<file path="config.mk">
export PLATFORM = ihp-sg13g2
export DESIGN_NAME = data_mem_ctrl
export DESIGN_NICKNAME = d
export VERILOG_FILES = /design/src/rtl/data_mem_ctrl.sv
export SDC_FILE = /design/constraint.sdc
export NUM_CORES = 1
export LEC_CHECK = 0
export BUFFER_PORTS_ARGS = -buffer_cell sg13g2_buf_2
export CORE_MARGIN = 20
export CORE_UTILIZATION = 49
export DETAILED_ROUTE_END_ITERATION = 8
export HOLD_SLACK_MARGIN = 0.1
export PLACE_DENSITY = 0.87
export SKIP_LAST_GASP = 1
export SLEW_MARGIN = 10
export SYNTH_ARGS = -nofsm -noshare
export SYNTH_HDL_FRONTEND = slang
export SYNTH_SLANG_ARGS = --single-unit
</file>
<file path="constraint.sdc">
create_clock -name CLK -period 1.4 [get_ports CLK]
set_clock_uncertainty 0.05 [all_clocks]
set_input_delay 0.28 -clock CLK [delete_from_list [all_inputs] [get_ports CLK]]
set_output_delay 0.28 -clock CLK [all_outputs]
set_load 0.05 [all_outputs]
</file>
<file path="src/rtl/data_mem_ctrl.sv">
// data_mem_ctrl: byte-addressed load/store front end for a word-wide data RAM.
// Optional macro DMC_SUBWORD_EN enables byte/halfword loads (extract + extend) and stores (read-modify-write).
module data_mem_ctrl #(
  parameter int TAM_POSICIONES = 1024,
  parameter int TAM_PALABRA    = 32
) (
  input  logic                              CLK,
  input  logic                              RESET_N,
  input  logic                              REQ,
  input  logic                              WE,
  input  logic [1:0]                        SIZE,
  input  logic                              UNSIGNED_LD,
  input  logic [31:0]                       ADDR,
  input  logic [TAM_PALABRA-1:0]            WDATA,
  output logic [TAM_PALABRA-1:0]            RDATA,
  output logic                              READY,
  output logic                              ERR,
  output logic                              BUSY,
  output logic                              MEM_WRITE,
  output logic                              MEM_READ,
  output logic [$clog2(TAM_POSICIONES)-1:0] MEM_ADDRESS,
  output logic [TAM_PALABRA-1:0]            MEM_WDATA,
  input  logic [TAM_PALABRA-1:0]            MEM_RDATA
);

  localparam int AW = $clog2(TAM_POSICIONES);

  // Handshake: REQ and its fields are sampled only in IDLE (BUSY=0). Every accepted
  // request yields exactly one READY pulse, with ERR=1 if it was rejected; REQ seen
  // while BUSY=1 is dropped, never queued.
  typedef enum logic [1:0] {
    IDLE = 2'd0,
    RD   = 2'd1,
    WR   = 2'd2,
    DONE = 2'd3
  } state_t;

  state_t                 state_q;
  logic [TAM_PALABRA-1:0] rdata_q;
  logic                   ready_q;
  logic                   err_q;
  logic                   mem_write_q;
  logic                   mem_read_q;
  logic [AW-1:0]          mem_address_q;
  logic [TAM_PALABRA-1:0] mem_wdata_q;
  logic                   req_ok;

  // Only the word-index bits of ADDR matter; the rest wrap modulo RAM size.
  logic unused_addr;
  assign unused_addr = ^ADDR[31:AW+2];

  always_comb begin
    req_ok = 1'b0;
    case (SIZE)
`ifdef DMC_SUBWORD_EN
      2'b00:   req_ok = 1'b1;
      2'b01:   req_ok = ~ADDR[0];
`endif
      2'b10:   req_ok = (ADDR[1:0] == 2'b00);
      default: req_ok = 1'b0;
    endcase
  end

`ifdef DMC_SUBWORD_EN
  logic                   we_q;
  logic [1:0]             size_q;
  logic                   uns_q;
  logic [1:0]             off_q;
  logic [15:0]            wdata_q;
  logic [7:0]             lane_b;
  logic [15:0]            lane_h;
  logic [TAM_PALABRA-1:0] load_ext;
  logic [TAM_PALABRA-1:0] merge_word;

  // Extraction and merge both work on the word arriving from the RAM in the RD cycle.
  always_comb begin
    lane_b = MEM_RDATA[{off_q, 3'b000} +: 8];
    lane_h = off_q[1] ? MEM_RDATA[31:16] : MEM_RDATA[15:0];
    case (size_q)
      2'b00:   load_ext = {{24{~uns_q & lane_b[7]}}, lane_b};
      2'b01:   load_ext = {{16{~uns_q & lane_h[15]}}, lane_h};
      default: load_ext = MEM_RDATA;
    endcase
    merge_word = MEM_RDATA;
    if (size_q == 2'b00) begin
      merge_word[{off_q, 3'b000} +: 8] = wdata_q[7:0];
    end else begin
      merge_word[{off_q[1], 4'b0000} +: 16] = wdata_q;
    end
  end
`else
  logic unused_uns;
  assign unused_uns = UNSIGNED_LD;
`endif

  always_ff @(posedge CLK or negedge RESET_N) begin
    if (!RESET_N) begin
      state_q       <= IDLE;
      rdata_q       <= '0;
      ready_q       <= 1'b0;
      err_q         <= 1'b0;
      mem_write_q   <= 1'b0;
      mem_read_q    <= 1'b0;
      mem_address_q <= '0;
      mem_wdata_q   <= '0;
`ifdef DMC_SUBWORD_EN
      we_q          <= 1'b0;
      size_q        <= 2'b00;
      uns_q         <= 1'b0;
      off_q         <= 2'b00;
      wdata_q       <= '0;
`endif
    end else begin
      ready_q     <= 1'b0;
      err_q       <= 1'b0;
      mem_write_q <= 1'b0;
      mem_read_q  <= 1'b0;
      case (state_q)
        IDLE: begin
          if (REQ) begin
`ifdef DMC_SUBWORD_EN
            we_q    <= WE;
            size_q  <= SIZE;
            uns_q   <= UNSIGNED_LD;
            off_q   <= ADDR[1:0];
            wdata_q <= WDATA[15:0];
`endif
            if (!req_ok) begin
              state_q <= DONE;
              ready_q <= 1'b1;
              err_q   <= 1'b1;
            end else if (WE && (SIZE == 2'b10)) begin
              state_q       <= WR;
              mem_address_q <= ADDR[AW+1:2];
              mem_write_q   <= 1'b1;
              mem_wdata_q   <= WDATA;
            end else begin
              state_q       <= RD;
              mem_address_q <= ADDR[AW+1:2];
              mem_read_q    <= 1'b1;
            end
          end
        end
        RD: begin
`ifdef DMC_SUBWORD_EN
          if (we_q) begin
            state_q     <= WR;
            mem_write_q <= 1'b1;
            mem_wdata_q <= merge_word;
          end else begin
            state_q <= DONE;
            ready_q <= 1'b1;
            rdata_q <= load_ext;
          end
`else
          state_q <= DONE;
          ready_q <= 1'b1;
          rdata_q <= MEM_RDATA;
`endif
        end
        WR: begin
          state_q <= DONE;
          ready_q <= 1'b1;
        end
        DONE:    state_q <= IDLE;
        default: state_q <= IDLE;
      endcase
    end
  end

  assign RDATA       = rdata_q;
  assign READY       = ready_q;
  assign ERR         = err_q;
  assign BUSY        = (state_q != IDLE);
  assign MEM_WRITE   = mem_write_q;
  assign MEM_READ    = mem_read_q;
  assign MEM_ADDRESS = mem_address_q;
  assign MEM_WDATA   = mem_wdata_q;

endmodule

</file>
==> results.json, run 1 <==
{
  "ys_types": 19,
  "cts_tree": "built",
  "final_nets": 562,
  "num_tap_cells": 0,
  "switching_power_w": 0.00265,
  "netlist_area_mm2": 0.00559,
  "ant_nets": 0,
  "path_delay_family": "buffers and inverters",
  "yosysWarnings": 1,
  "path_common_cell": "buf_2",
  "cpPeakStageDelay_ps": 360,
  "rsz0062_at_grt": "no",
  "finalHoldViolCount": 0,
  "rows": 27,
  "synth_top_cell_by_area": "dfrbpq_1",
  "slowest_stage": "dlygate4sd3_1",
  "cts_setup_buffers": 0,
  "grt_use_total_pct": 9.42,
  "num_io_pins": 182,
  "drc": 0,
  "maxCapViolCount": 0,
  "gr-total-overflow": 0,
  "power_frac_seq_pct": 50.2,
  "drv_fanout": 1,
  "synth_seq_cells": 80,
  "leakage_nw": 230,
  "r2r_slack_ps": 270,
  "initial_core_util_pct": 51.4,
  "synth_seq_area_share_pct": 70.2,
  "period_needed_ps": 1330,
  "fmax_mhz": 753,
  "relSlewSlack_pct": 87.0,
  "vias": 2489,
  "cp-end-kind": "flip-flop",
  "syn_to_final_growth_pct": 57.2,
  "clkTransAtPathRegs_ps": 30,
  "finalCritPeriodShare_pct": 94.9,
  "worstPathArrival_ps": 1490,
  "violations": "max-fanout violations",
  "dp_hpwl_mm": 9.87,
  "fill_cells": 352,
  "firstDrtPassIters": 4,
  "outcome": "complete, but fails checks",
  "synth_top_cell_area_share_pct": 70.2,
  "drive_gt1_share_pct": 41.1,
  "drt_wl_total_mm": 15.1,
  "worstSetupPathType": "primary input to flip-flop",
  "min_path_type": "primary input to asynchronous set/reset pin",
  "clockBufferDepth": 2,
  "cts-hold-fix-buffers": 71,
  "ys.flop_type": "dfrbpq_1",
  "p_int_w": 0.00615,
  "antennaDiodeCount": 0,
  "avgSynthCellArea_um2": 30.2,
  "cp_max_fo": 8,
  "synth_nets": 288,
  "syn_inst": 185,
  "core_area_mm2": 0.0109,
  "regArea_mm2": 0.00392,
  "power_frac_clock_pct": 16.0,
  "grt_pass1_vias": 2667,
  "netlist_top_cells_count": "80 x dfrbpq_1, 74 x mux2_1",
  "ctsResizeCount": 0,
  "synthTopCellsByArea": "dfrbpq_1 70%, mux2_1 24%, buf_8 1.3%, buf_4 0.52%, a21oi_1 0.49%",
  "multiInputGateArea_mm2": 0.00152,
  "p_comb_share_pct": 33.7,
  "p_per_area_mw_per_mm2": 1000,
  "die_area_mm2": 0.0215,
  "chipHeight_um": 147,
  "gp_congestion": 0.585,
  "ir_worst_vdd_uv": 9710,
  "setup_violations": 0,
  "dieWidth_um": 147,
  "grt_pass1_wl_mm": 21.7,
  "clock_sinks": 80,
  "viasPerCell": 5.45,
  "crit_required_ps": 1560,
  "path_cells": "dlygate4sd3_1 -> buf_2 -> and2_1 -> nand4_1 -> buf_2 -> buf_1 -> mux2_1",
  "drtIter0Drc": 145,
  "antenna_found_initial": 0,
  "synth.most_common_cell": "dfrbpq_1",
  "post_drt_wl_per_cell_um": 33.0,
  "grt_max_degree": 17,
  "p_sw_share_pct": 30.1,
  "worst_pin_slew_ps": 326,
  "insertion_delay_ps": 320,
  "cp_num_buf_inv": 4,
  "clockRootBuffer": "buf_4",
  "cts_max_level": 4,
  "fin_setup_tns_ps": 0,
  "whs_ps": 156,
  "crit_path_start_kind": "primary input",
  "io_buffers": 160,
  "slew_violations": 0,
  "cts_buffers": 17
}
placed cells by master (no fill, tap or decap), drive strengths merged:
cell         netlist  layout
nand4              2       2
nor2b              2       2
o21ai              2       2
buf                9     205
nand2b             1       1
nor3               1       1
mux2              74      74
nor2               4       4
inv                3       3
or2                1       1
dlygate4sd3        0      76
nand2              1       1
a21oi              3       3
and2               2       2
dfrbpq            80      80
registers in the layout (all words and copies together) (netlist names):
name         count
ERR              1
RDATA           32
READY            1
state_q          2
MEM_READ         1
MEM_WDATA       32
MEM_WRITE        1
MEM_ADDRESS     10
final timing paths:
kind | startpoint | endpoint | cells after the start
max in group asynchronous | RESET_N | MEM_ADDRESS[2]$_DFFE_PN0P_ | 3
worst min register to register | MEM_ADDRESS[8]$_DFFE_PN0P_ | MEM_ADDRESS[8]$_DFFE_PN0P_ | 1
worst min-delay path | RESET_N | MEM_WDATA[27]$_DFFE_PN0P_ | 1
min in group CLK | SIZE[1] | state_q[0]$_DFFE_PN0P_ | 4
worst max register to register | state_q[0]$_DFFE_PN0P_ | MEM_WDATA[2]$_DFFE_PN0P_ | 5
worst max-delay path | REQ | MEM_WDATA[2]$_DFFE_PN0P_ | 7
power groups by stage:
| stage | Combinational [W] | Clock [W] | Sequential (W) |
|---|---|---|---|
| 4_1_cts | 0.00294 | 0.00142 | 0.00441 |
| 3_5_place_dp | 0.00280 | 0 | 0.00443 |
| 3_3_place_gp | 0.00278 | 0 | 0.00440 |
| 2_1_floorplan | 0.000725 | 0 | 0.00559 |
| 6_report | 0.00297 | 0.00141 | 0.00442 |
| 5_1_grt | 0.00310 | 0.00151 | 0.00447 |
layout make-up:
cell class	instances	area share [%]
clock buffers	17	4.46
inverters	3	0.186
multi-input cells	93	17.3
flip-flops and latches	80	44.6
repair buffers	264	33.5
worst register-to-register path, stage delays in order (launching register included):
cell and delay (ps):
dfrbpq_1 200, nor2_2 100, nand4_1 150, buf_2 150, buf_1 190, mux2_1 180
cell families after synthesis:
kind of cell / after synthesis / synth area share (%)
AO/OA/AOI/OAI: 5 / 0.812
buffers and inverters: 12 / 2.70
flip-flops: 80 / 70.2
multiplexers: 74 / 24.0
AND/OR/NAND/NOR: 14 / 2.31
through the flow:
stage          setup slack (ps)  util (%)  power [W]  cell area [um2]  cells
6_report                   71.1      80.7    0.00880             8780    457
3_5_place_dp                103      65.7    0.00723             7150    364
2_1_floorplan               417         -    0.00632             5590    185
4_1_cts                    85.2      80.0    0.00877             8700    452
5_1_grt                    21.0      80.7    0.00909             8780    457
3_3_place_gp                137      65.7    0.00718             7150    364
layer usage:
layer / up-vias / global-route usage [%] / wire length [um]
Metal1: 1264 / - / -
Metal2: 1167 / 26.7 / 8680
Metal3: 58 / 12.7 / 6000
Metal4: 0 / 0.150 / 421
Metal5: - / 0 / 0
Note: power is estimated with default switching activity, not from simulation.
==> run 2, diff against run 1 <==
--- a/config.mk
+++ b/config.mk
@@ -7,10 +7,10 @@
 export LEC_CHECK = 0
 export BUFFER_PORTS_ARGS = -buffer_cell sg13g2_buf_2
 export CORE_MARGIN = 20
-export CORE_UTILIZATION = 49
+export CORE_UTILIZATION = 46
 export DETAILED_ROUTE_END_ITERATION = 8
 export HOLD_SLACK_MARGIN = 0.1
-export PLACE_DENSITY = 0.87
+export PLACE_DENSITY = 0.82
 export SKIP_LAST_GASP = 1
 export SLEW_MARGIN = 10
 export SYNTH_ARGS = -nofsm -noshare
==> constraint.sdc (replaced) <==
create_clock -name CLK -period 1.38 [get_ports CLK]
set_clock_uncertainty 0.05 [all_clocks]
set_input_delay 0.276 -clock CLK [delete_from_list [all_inputs] [get_ports CLK]]
set_output_delay 0.276 -clock CLK [all_outputs]
set_load 0.05 [all_outputs]
==> run 2 against run 1 <==
Against the previous run:
- the flow still finishes with violations (max-fanout violations)
- total power rose by 0.89%
- die area up 4.7%
- critical path depth unchanged
- hold slack got worse by 9.9 ps
- sequential power rose by 1%
- register-to-register slack about the same
- final cell count rose by 0.22%
- non-clock buffer count is 1 higher
- wire length decreased by 5.7%
- critical path type unchanged
- critical endpoint is now MEM_WDATA[18]$_DFFE_PN0P_
- largest cell class unchanged
- largest power group unchanged
- highest routed layer is now Metal5
==> results.json, run 2 (same netlist as run 1, synthesis figures left out) <==
{
  "grt_pass1_wl_mm": 21.0,
  "outcome": "complete, but fails checks",
  "drtIter0Drc": 97,
  "finalCritPeriodShare_pct": 93.2,
  "cpPeakStageDelay_ps": 350,
  "relSlewSlack_pct": 90.9,
  "fill_cells": 442,
  "num_io_pins": 182,
  "num_tap_cells": 0,
  "setup_violations": 0,
  "chipHeight_um": 150,
  "leakage_nw": 270,
  "viasPerCell": 5.25,
  "utilization_pct": 75.4,
  "slew_violations": 0,
  "crit_required_ps": 1540,
  "finalHoldViolCount": 0,
  "fin_setup_tns_ps": 0,
  "path_cells": "dlygate4sd3_1 -> buf_2 -> and2_1 -> nand4_1 -> buf_4 -> buf_1 -> mux2_1",
  "r2r_end": "RDATA[27]$_DFFE_PN0P_",
  "hold_depth": 4,
  "cts_tree": "built",
  "dp_hpwl_mm": 10.0,
  "path_delay_family": "buffers and inverters",
  "initial_core_util_pct": 48.0,
  "min_path_type": "primary input to flip-flop",
  "cts_max_level": 4,
  "drc": 0,
  "fmax_mhz": 777,
  "violations": "max-fanout violations",
  "slowest_stage": "dlygate4sd3_1",
  "rows": 28,
  "maxCapViolCount": 0,
  "crit_path_start_kind": "primary input",
  "r2r_slack_ps": 280,
  "worst_r2r_path_depth": 4,
  "period_needed_ps": 1290,
  "cp_max_fo": 8,
  "clockBufferDepth": 2,
  "layout_commonest_cell": "buf_2",
  "p_total_w": 0.00888,
  "final_nets": 563,
  "dieWidth_um": 150,
  "die_area_mm2": 0.0226,
  "min_to": "MEM_READ$_DFF_PN0_",
  "ir_worst_vdd_uv": 11600,
  "syn_to_final_growth_pct": 57.1,
  "antennaDiodeCount": 0,
  "grt_use_total_pct": 8.68,
  "antenna_found_initial": 0,
  "regArea_mm2": 0.00392,
  "firstDrtPassIters": 4,
  "worstPathArrival_ps": 1450,
  "cts_setup_buffers": 0,
  "drt_wl_total_mm": 14.2,
  "cp-end-kind": "flip-flop",
  "gr-total-overflow": 0,
  "drv_fanout": 1,
  "clockRootBuffer": "buf_4",
  "grt_max_degree": 17,
  "cts_buffers": 17,
  "worst_pin_slew_ps": 228,
  "clkTransAtPathRegs_ps": 30,
  "drive_gt1_share_pct": 41.7,
  "ant_nets": 0,
  "insertion_delay_ps": 330,
  "core_area_mm2": 0.0116,
  "rsz0062_at_grt": "no",
  "gp_congestion": 0.588,
  "cp_num_buf_inv": 4,
  "post_drt_wl_per_cell_um": 31.1,
  "p_per_area_mw_per_mm2": 1010,
  "io_buffers": 160,
  "min_from": "SIZE[0]",
  "multiInputGateArea_mm2": 0.00152,
  "clock_sinks": 80,
  "timing.rr.start": "state_q[0]$_DFFE_PN0P_",
  "grt_pass1_vias": 2757,
  "mostFrequentLayoutCells": "171 x buf_2, 80 x dfrbpq_1, 76 x dlygate4sd3_1",
  "vias": 2405,
  "worstSetupPathType": "primary input to flip-flop"
}
==> run 2: cell types whose count changed in the layout (fill, tap and decap cells not counted) <==
cell / change
buf_2: +5
buf_1: -2
buf_8: -1
buf_4: -1
==> run 2: repair_timing <==
action,in CTS,in global routing
resized for setup,0,0
hold endpoints to repair,78,0
hold buffers,76,0
==> run 2: worst max-delay path by stage <==
stage / startpoint / to / slack (ps) / cells after the start
2_1_floorplan: SIZE[1] / MEM_WDATA[10]$_DFFE_PN0P_ / 400 / 5
3_3_place_gp: SIZE[1] / MEM_WDATA[3]$_DFFE_PN0P_ / 190 / 6
3_5_place_dp: WE / MEM_WDATA[18]$_DFFE_PN0P_ / 150 / 6
4_1_cts: WE / MEM_WDATA[18]$_DFFE_PN0P_ / 110 / 7
5_1_grt: WE / MEM_WDATA[18]$_DFFE_PN0P_ / 50 / 7
6_report: WE / MEM_WDATA[18]$_DFFE_PN0P_ / 90 / 7
==> run 2: layer usage <==
metal	track usage, %	wire length (um)	vias to the layer above
Metal2	23.0	8200	1113
Metal5	0	7	-
Metal3	13.0	5930	25
Metal1	-	-	1265
Metal4	0	103	2
==> run 2: worst min-delay path, cell delays in order <==
cell and delay (ps):
buf_2 60, nor2b_2 30, nand4_1 70, nor2_1 40
==> run 2: layout make-up <==
class                      count  share of cell area [%]
clock buffer                  17                    4.47
inverter                       3                   0.186
multi-input combinational     93                    17.3
sequential                    80                    44.7
timing repair buffer         265                    33.4
==> run 2: per-stage QoR <==
step	setup WS (ps)	hold WS [ps]	cells	area, um2
6_report	93.6	146	458	8770
5_1_grt	51.3	129	458	8770
4_1_cts	112	135	458	8770
3_5_place_dp	152	259	365	7140
3_3_place_gp	189	258	364	7130
2_1_floorplan	401	282	185	5590
==> run 2: power by group <==
| group | switching [W] | internal, W | total [W] |
|---|---|---|---|
| Combinational | 0.00184 | 0.00114 | 0.00298 |
| Clock | 0.000555 | 0.000872 | 0.00143 |
| Sequential | 0.000260 | 0.00422 | 0.00448 |
==> run 3, diff against run 2 <==
==> constraint.sdc (replaced) <==
create_clock -name CLK -period 1.38 [get_ports CLK]
set_clock_uncertainty 0.05 [all_clocks]
set_input_delay 0.414 -clock CLK [delete_from_list [all_inputs] [get_ports CLK]]
set_output_delay 0.414 -clock CLK [all_outputs]
set_load 0.05 [all_outputs]
==> run 3 against run 2 <==
Against the previous run:
- the run still ends with max-fanout violations unresolved
- via count shrank 15%
- wire length shrank 15%
- setup slack gained 4.7 ps
- first-iteration DRC count shrank 30%
- non-clock buffer count shrank 77
- die area is the same
- final cell count shrank 17%
- register-to-register slack gained 20 ps
- sequential cell count is the same
- total power shrank 1.7%
- fmax grew 0.37%
- clock power is essentially flat
- critical endpoint is now BUSY
- largest power group unchanged
- highest routed layer is now Metal4
==> results.json, run 3 (same netlist as run 1, synthesis figures left out) <==
{
  "vias": 2043,
  "initial_core_util_pct": 48.0,
  "mostFrequentLayoutCells": "166 x buf_2, 80 x dfrbpq_1, 74 x mux2_1",
  "cts_setup_buffers": 0,
  "wl_metal4_um": 32,
  "cts_max_level": 4,
  "cp_num_buf_inv": 2,
  "clkTransAtPathRegs_ps": 30,
  "grt_use_total_pct": 7.30,
  "gp_congestion": 0.584,
  "p_total_w": 0.00873,
  "post_drt_wl_per_cell_um": 31.7,
  "grt_pass1_vias": 2359,
  "drtIter0Drc": 68,
  "drive_gt1_share_pct": 51.2,
  "clock_sinks": 80,
  "drt_wl_total_mm": 12.1,
  "fmax_mhz": 780,
  "dieWidth_um": 150,
  "insertion_delay_ps": 330,
  "setup_violations": 0,
  "syn_to_final_growth_pct": 36.6,
  "antennaDiodeCount": 0,
  "ant_nets": 0,
  "fin_ws_ps": 98.3,
  "worstPathArrival_ps": 820,
  "period_needed_ps": 1280,
  "relSlewSlack_pct": 91.2,
  "cp-end-kind": "primary output",
  "clockBufferDepth": 2,
  "crit_path_start_kind": "flip-flop",
  "num_io_pins": 182,
  "finalHoldViolCount": 0,
  "core_area_mm2": 0.0116,
  "io_buffers": 160,
  "die_area_mm2": 0.0226,
  "slowest_stage": "dfrbpq_1",
  "cts_tree": "built",
  "firstDrtPassIters": 4,
  "grt_max_degree": 17,
  "ir_worst_vdd_uv": 14900,
  "cp_max_fo": 4,
  "grt_pass1_wl_mm": 17.4,
  "top_signal_layer_used": "Metal4",
  "clockRootBuffer": "buf_4",
  "pre_cts_ws_ps": 66.5,
  "rsz0062_at_grt": "no",
  "chipHeight_um": 150,
  "p_per_area_mw_per_mm2": 1140,
  "wl_metal2_mm": 6.44,
  "gr-total-overflow": 0,
  "antenna_found_initial": 0,
  "drv_fanout": 1,
  "path_delay_family": "flip-flops",
  "num_tap_cells": 0,
  "worst_pin_slew_ps": 220,
  "cts-hold-fix-buffers": 0,
  "worstSetupPathType": "flip-flop to primary output",
  "slew_violations": 0,
  "rows": 28,
  "final_nets": 486,
  "drc": 0,
  "fin_setup_tns_ps": 0,
  "viasPerCell": 5.36,
  "wl_metal3_mm": 5.60,
  "path_cells": "nor2_2 -> inv_2 -> buf_4",
  "ctsResizeCount": 0,
  "min_path_type": "primary input to flip-flop",
  "dp_hpwl_mm": 10.1,
  "finalCritPeriodShare_pct": 92.9,
  "maxCapViolCount": 0,
  "violations": "max-fanout violations",
  "cts_buffers": 17,
  "cpPeakStageDelay_ps": 200,
  "leakage_nw": 312,
  "layout_commonest_cell": "buf_2",
  "outcome": "complete, but fails checks",
  "crit_required_ps": 920
}
run 3: stage by stage:
step	instance area (um2)	utilization [%]	cells	hold WS, ps
4_1_cts	7620	65.5	381	161
3_3_place_gp	7230	62.2	364	258
6_report	7630	65.6	381	175
5_1_grt	7630	65.6	381	152
2_1_floorplan	5590	-	185	287
3_5_place_dp	7230	62.2	364	259
run 3: area by class of cell:
cell class	instances	area, um2
Fill cell	552	4000
Sequential cell	80	3920
Timing Repair Buffer	188	1790
Multi-Input combinational cell	93	1520
Clock buffer	17	392
Inverter	3	18.1
run 3: worst register-to-register path: stages (launching register included):
cell      delay (ps)
dfrbpq_1         210
nor2b_1          110
buf_2            140
buf_1            230
mux2_1           220
run 3: final timing paths:
kind                                          start                        end  slack, ps  cells past startpoint
setup / recovery             state_q[0]$_DFFE_PN0P_                       BUSY        100                      3
hold / removal                                   WE         MEM_READ$_DFF_PN0_        170                      2
setup reg to reg             state_q[0]$_DFFE_PN0P_      RDATA[27]$_DFFE_PN0P_        300                      4
hold reg to reg            MEM_WDATA[6]$_DFFE_PN0P_   MEM_WDATA[6]$_DFFE_PN0P_        270                      1
max in group asynchronous                   RESET_N      RDATA[30]$_DFFE_PN0P_        630                      3
min in group asynchronous                   RESET_N  MEM_WDATA[28]$_DFFE_PN0P_        310                      1
run 3: routing by layer:
metal   GRT usage [%]  vias up
Metal2           17.6      924
Metal1              -     1111
Metal3           12.2        8
Metal4              0        0
Metal5              0        -
run 3: power by group:
part	switching [W]	total, W	internal [W]
clock	0.000570	0.00144	0.000872
sequential	0.000247	0.00447	0.00422
combinational	0.00178	0.00282	0.00104
total	0.00260	0.00873	0.00613
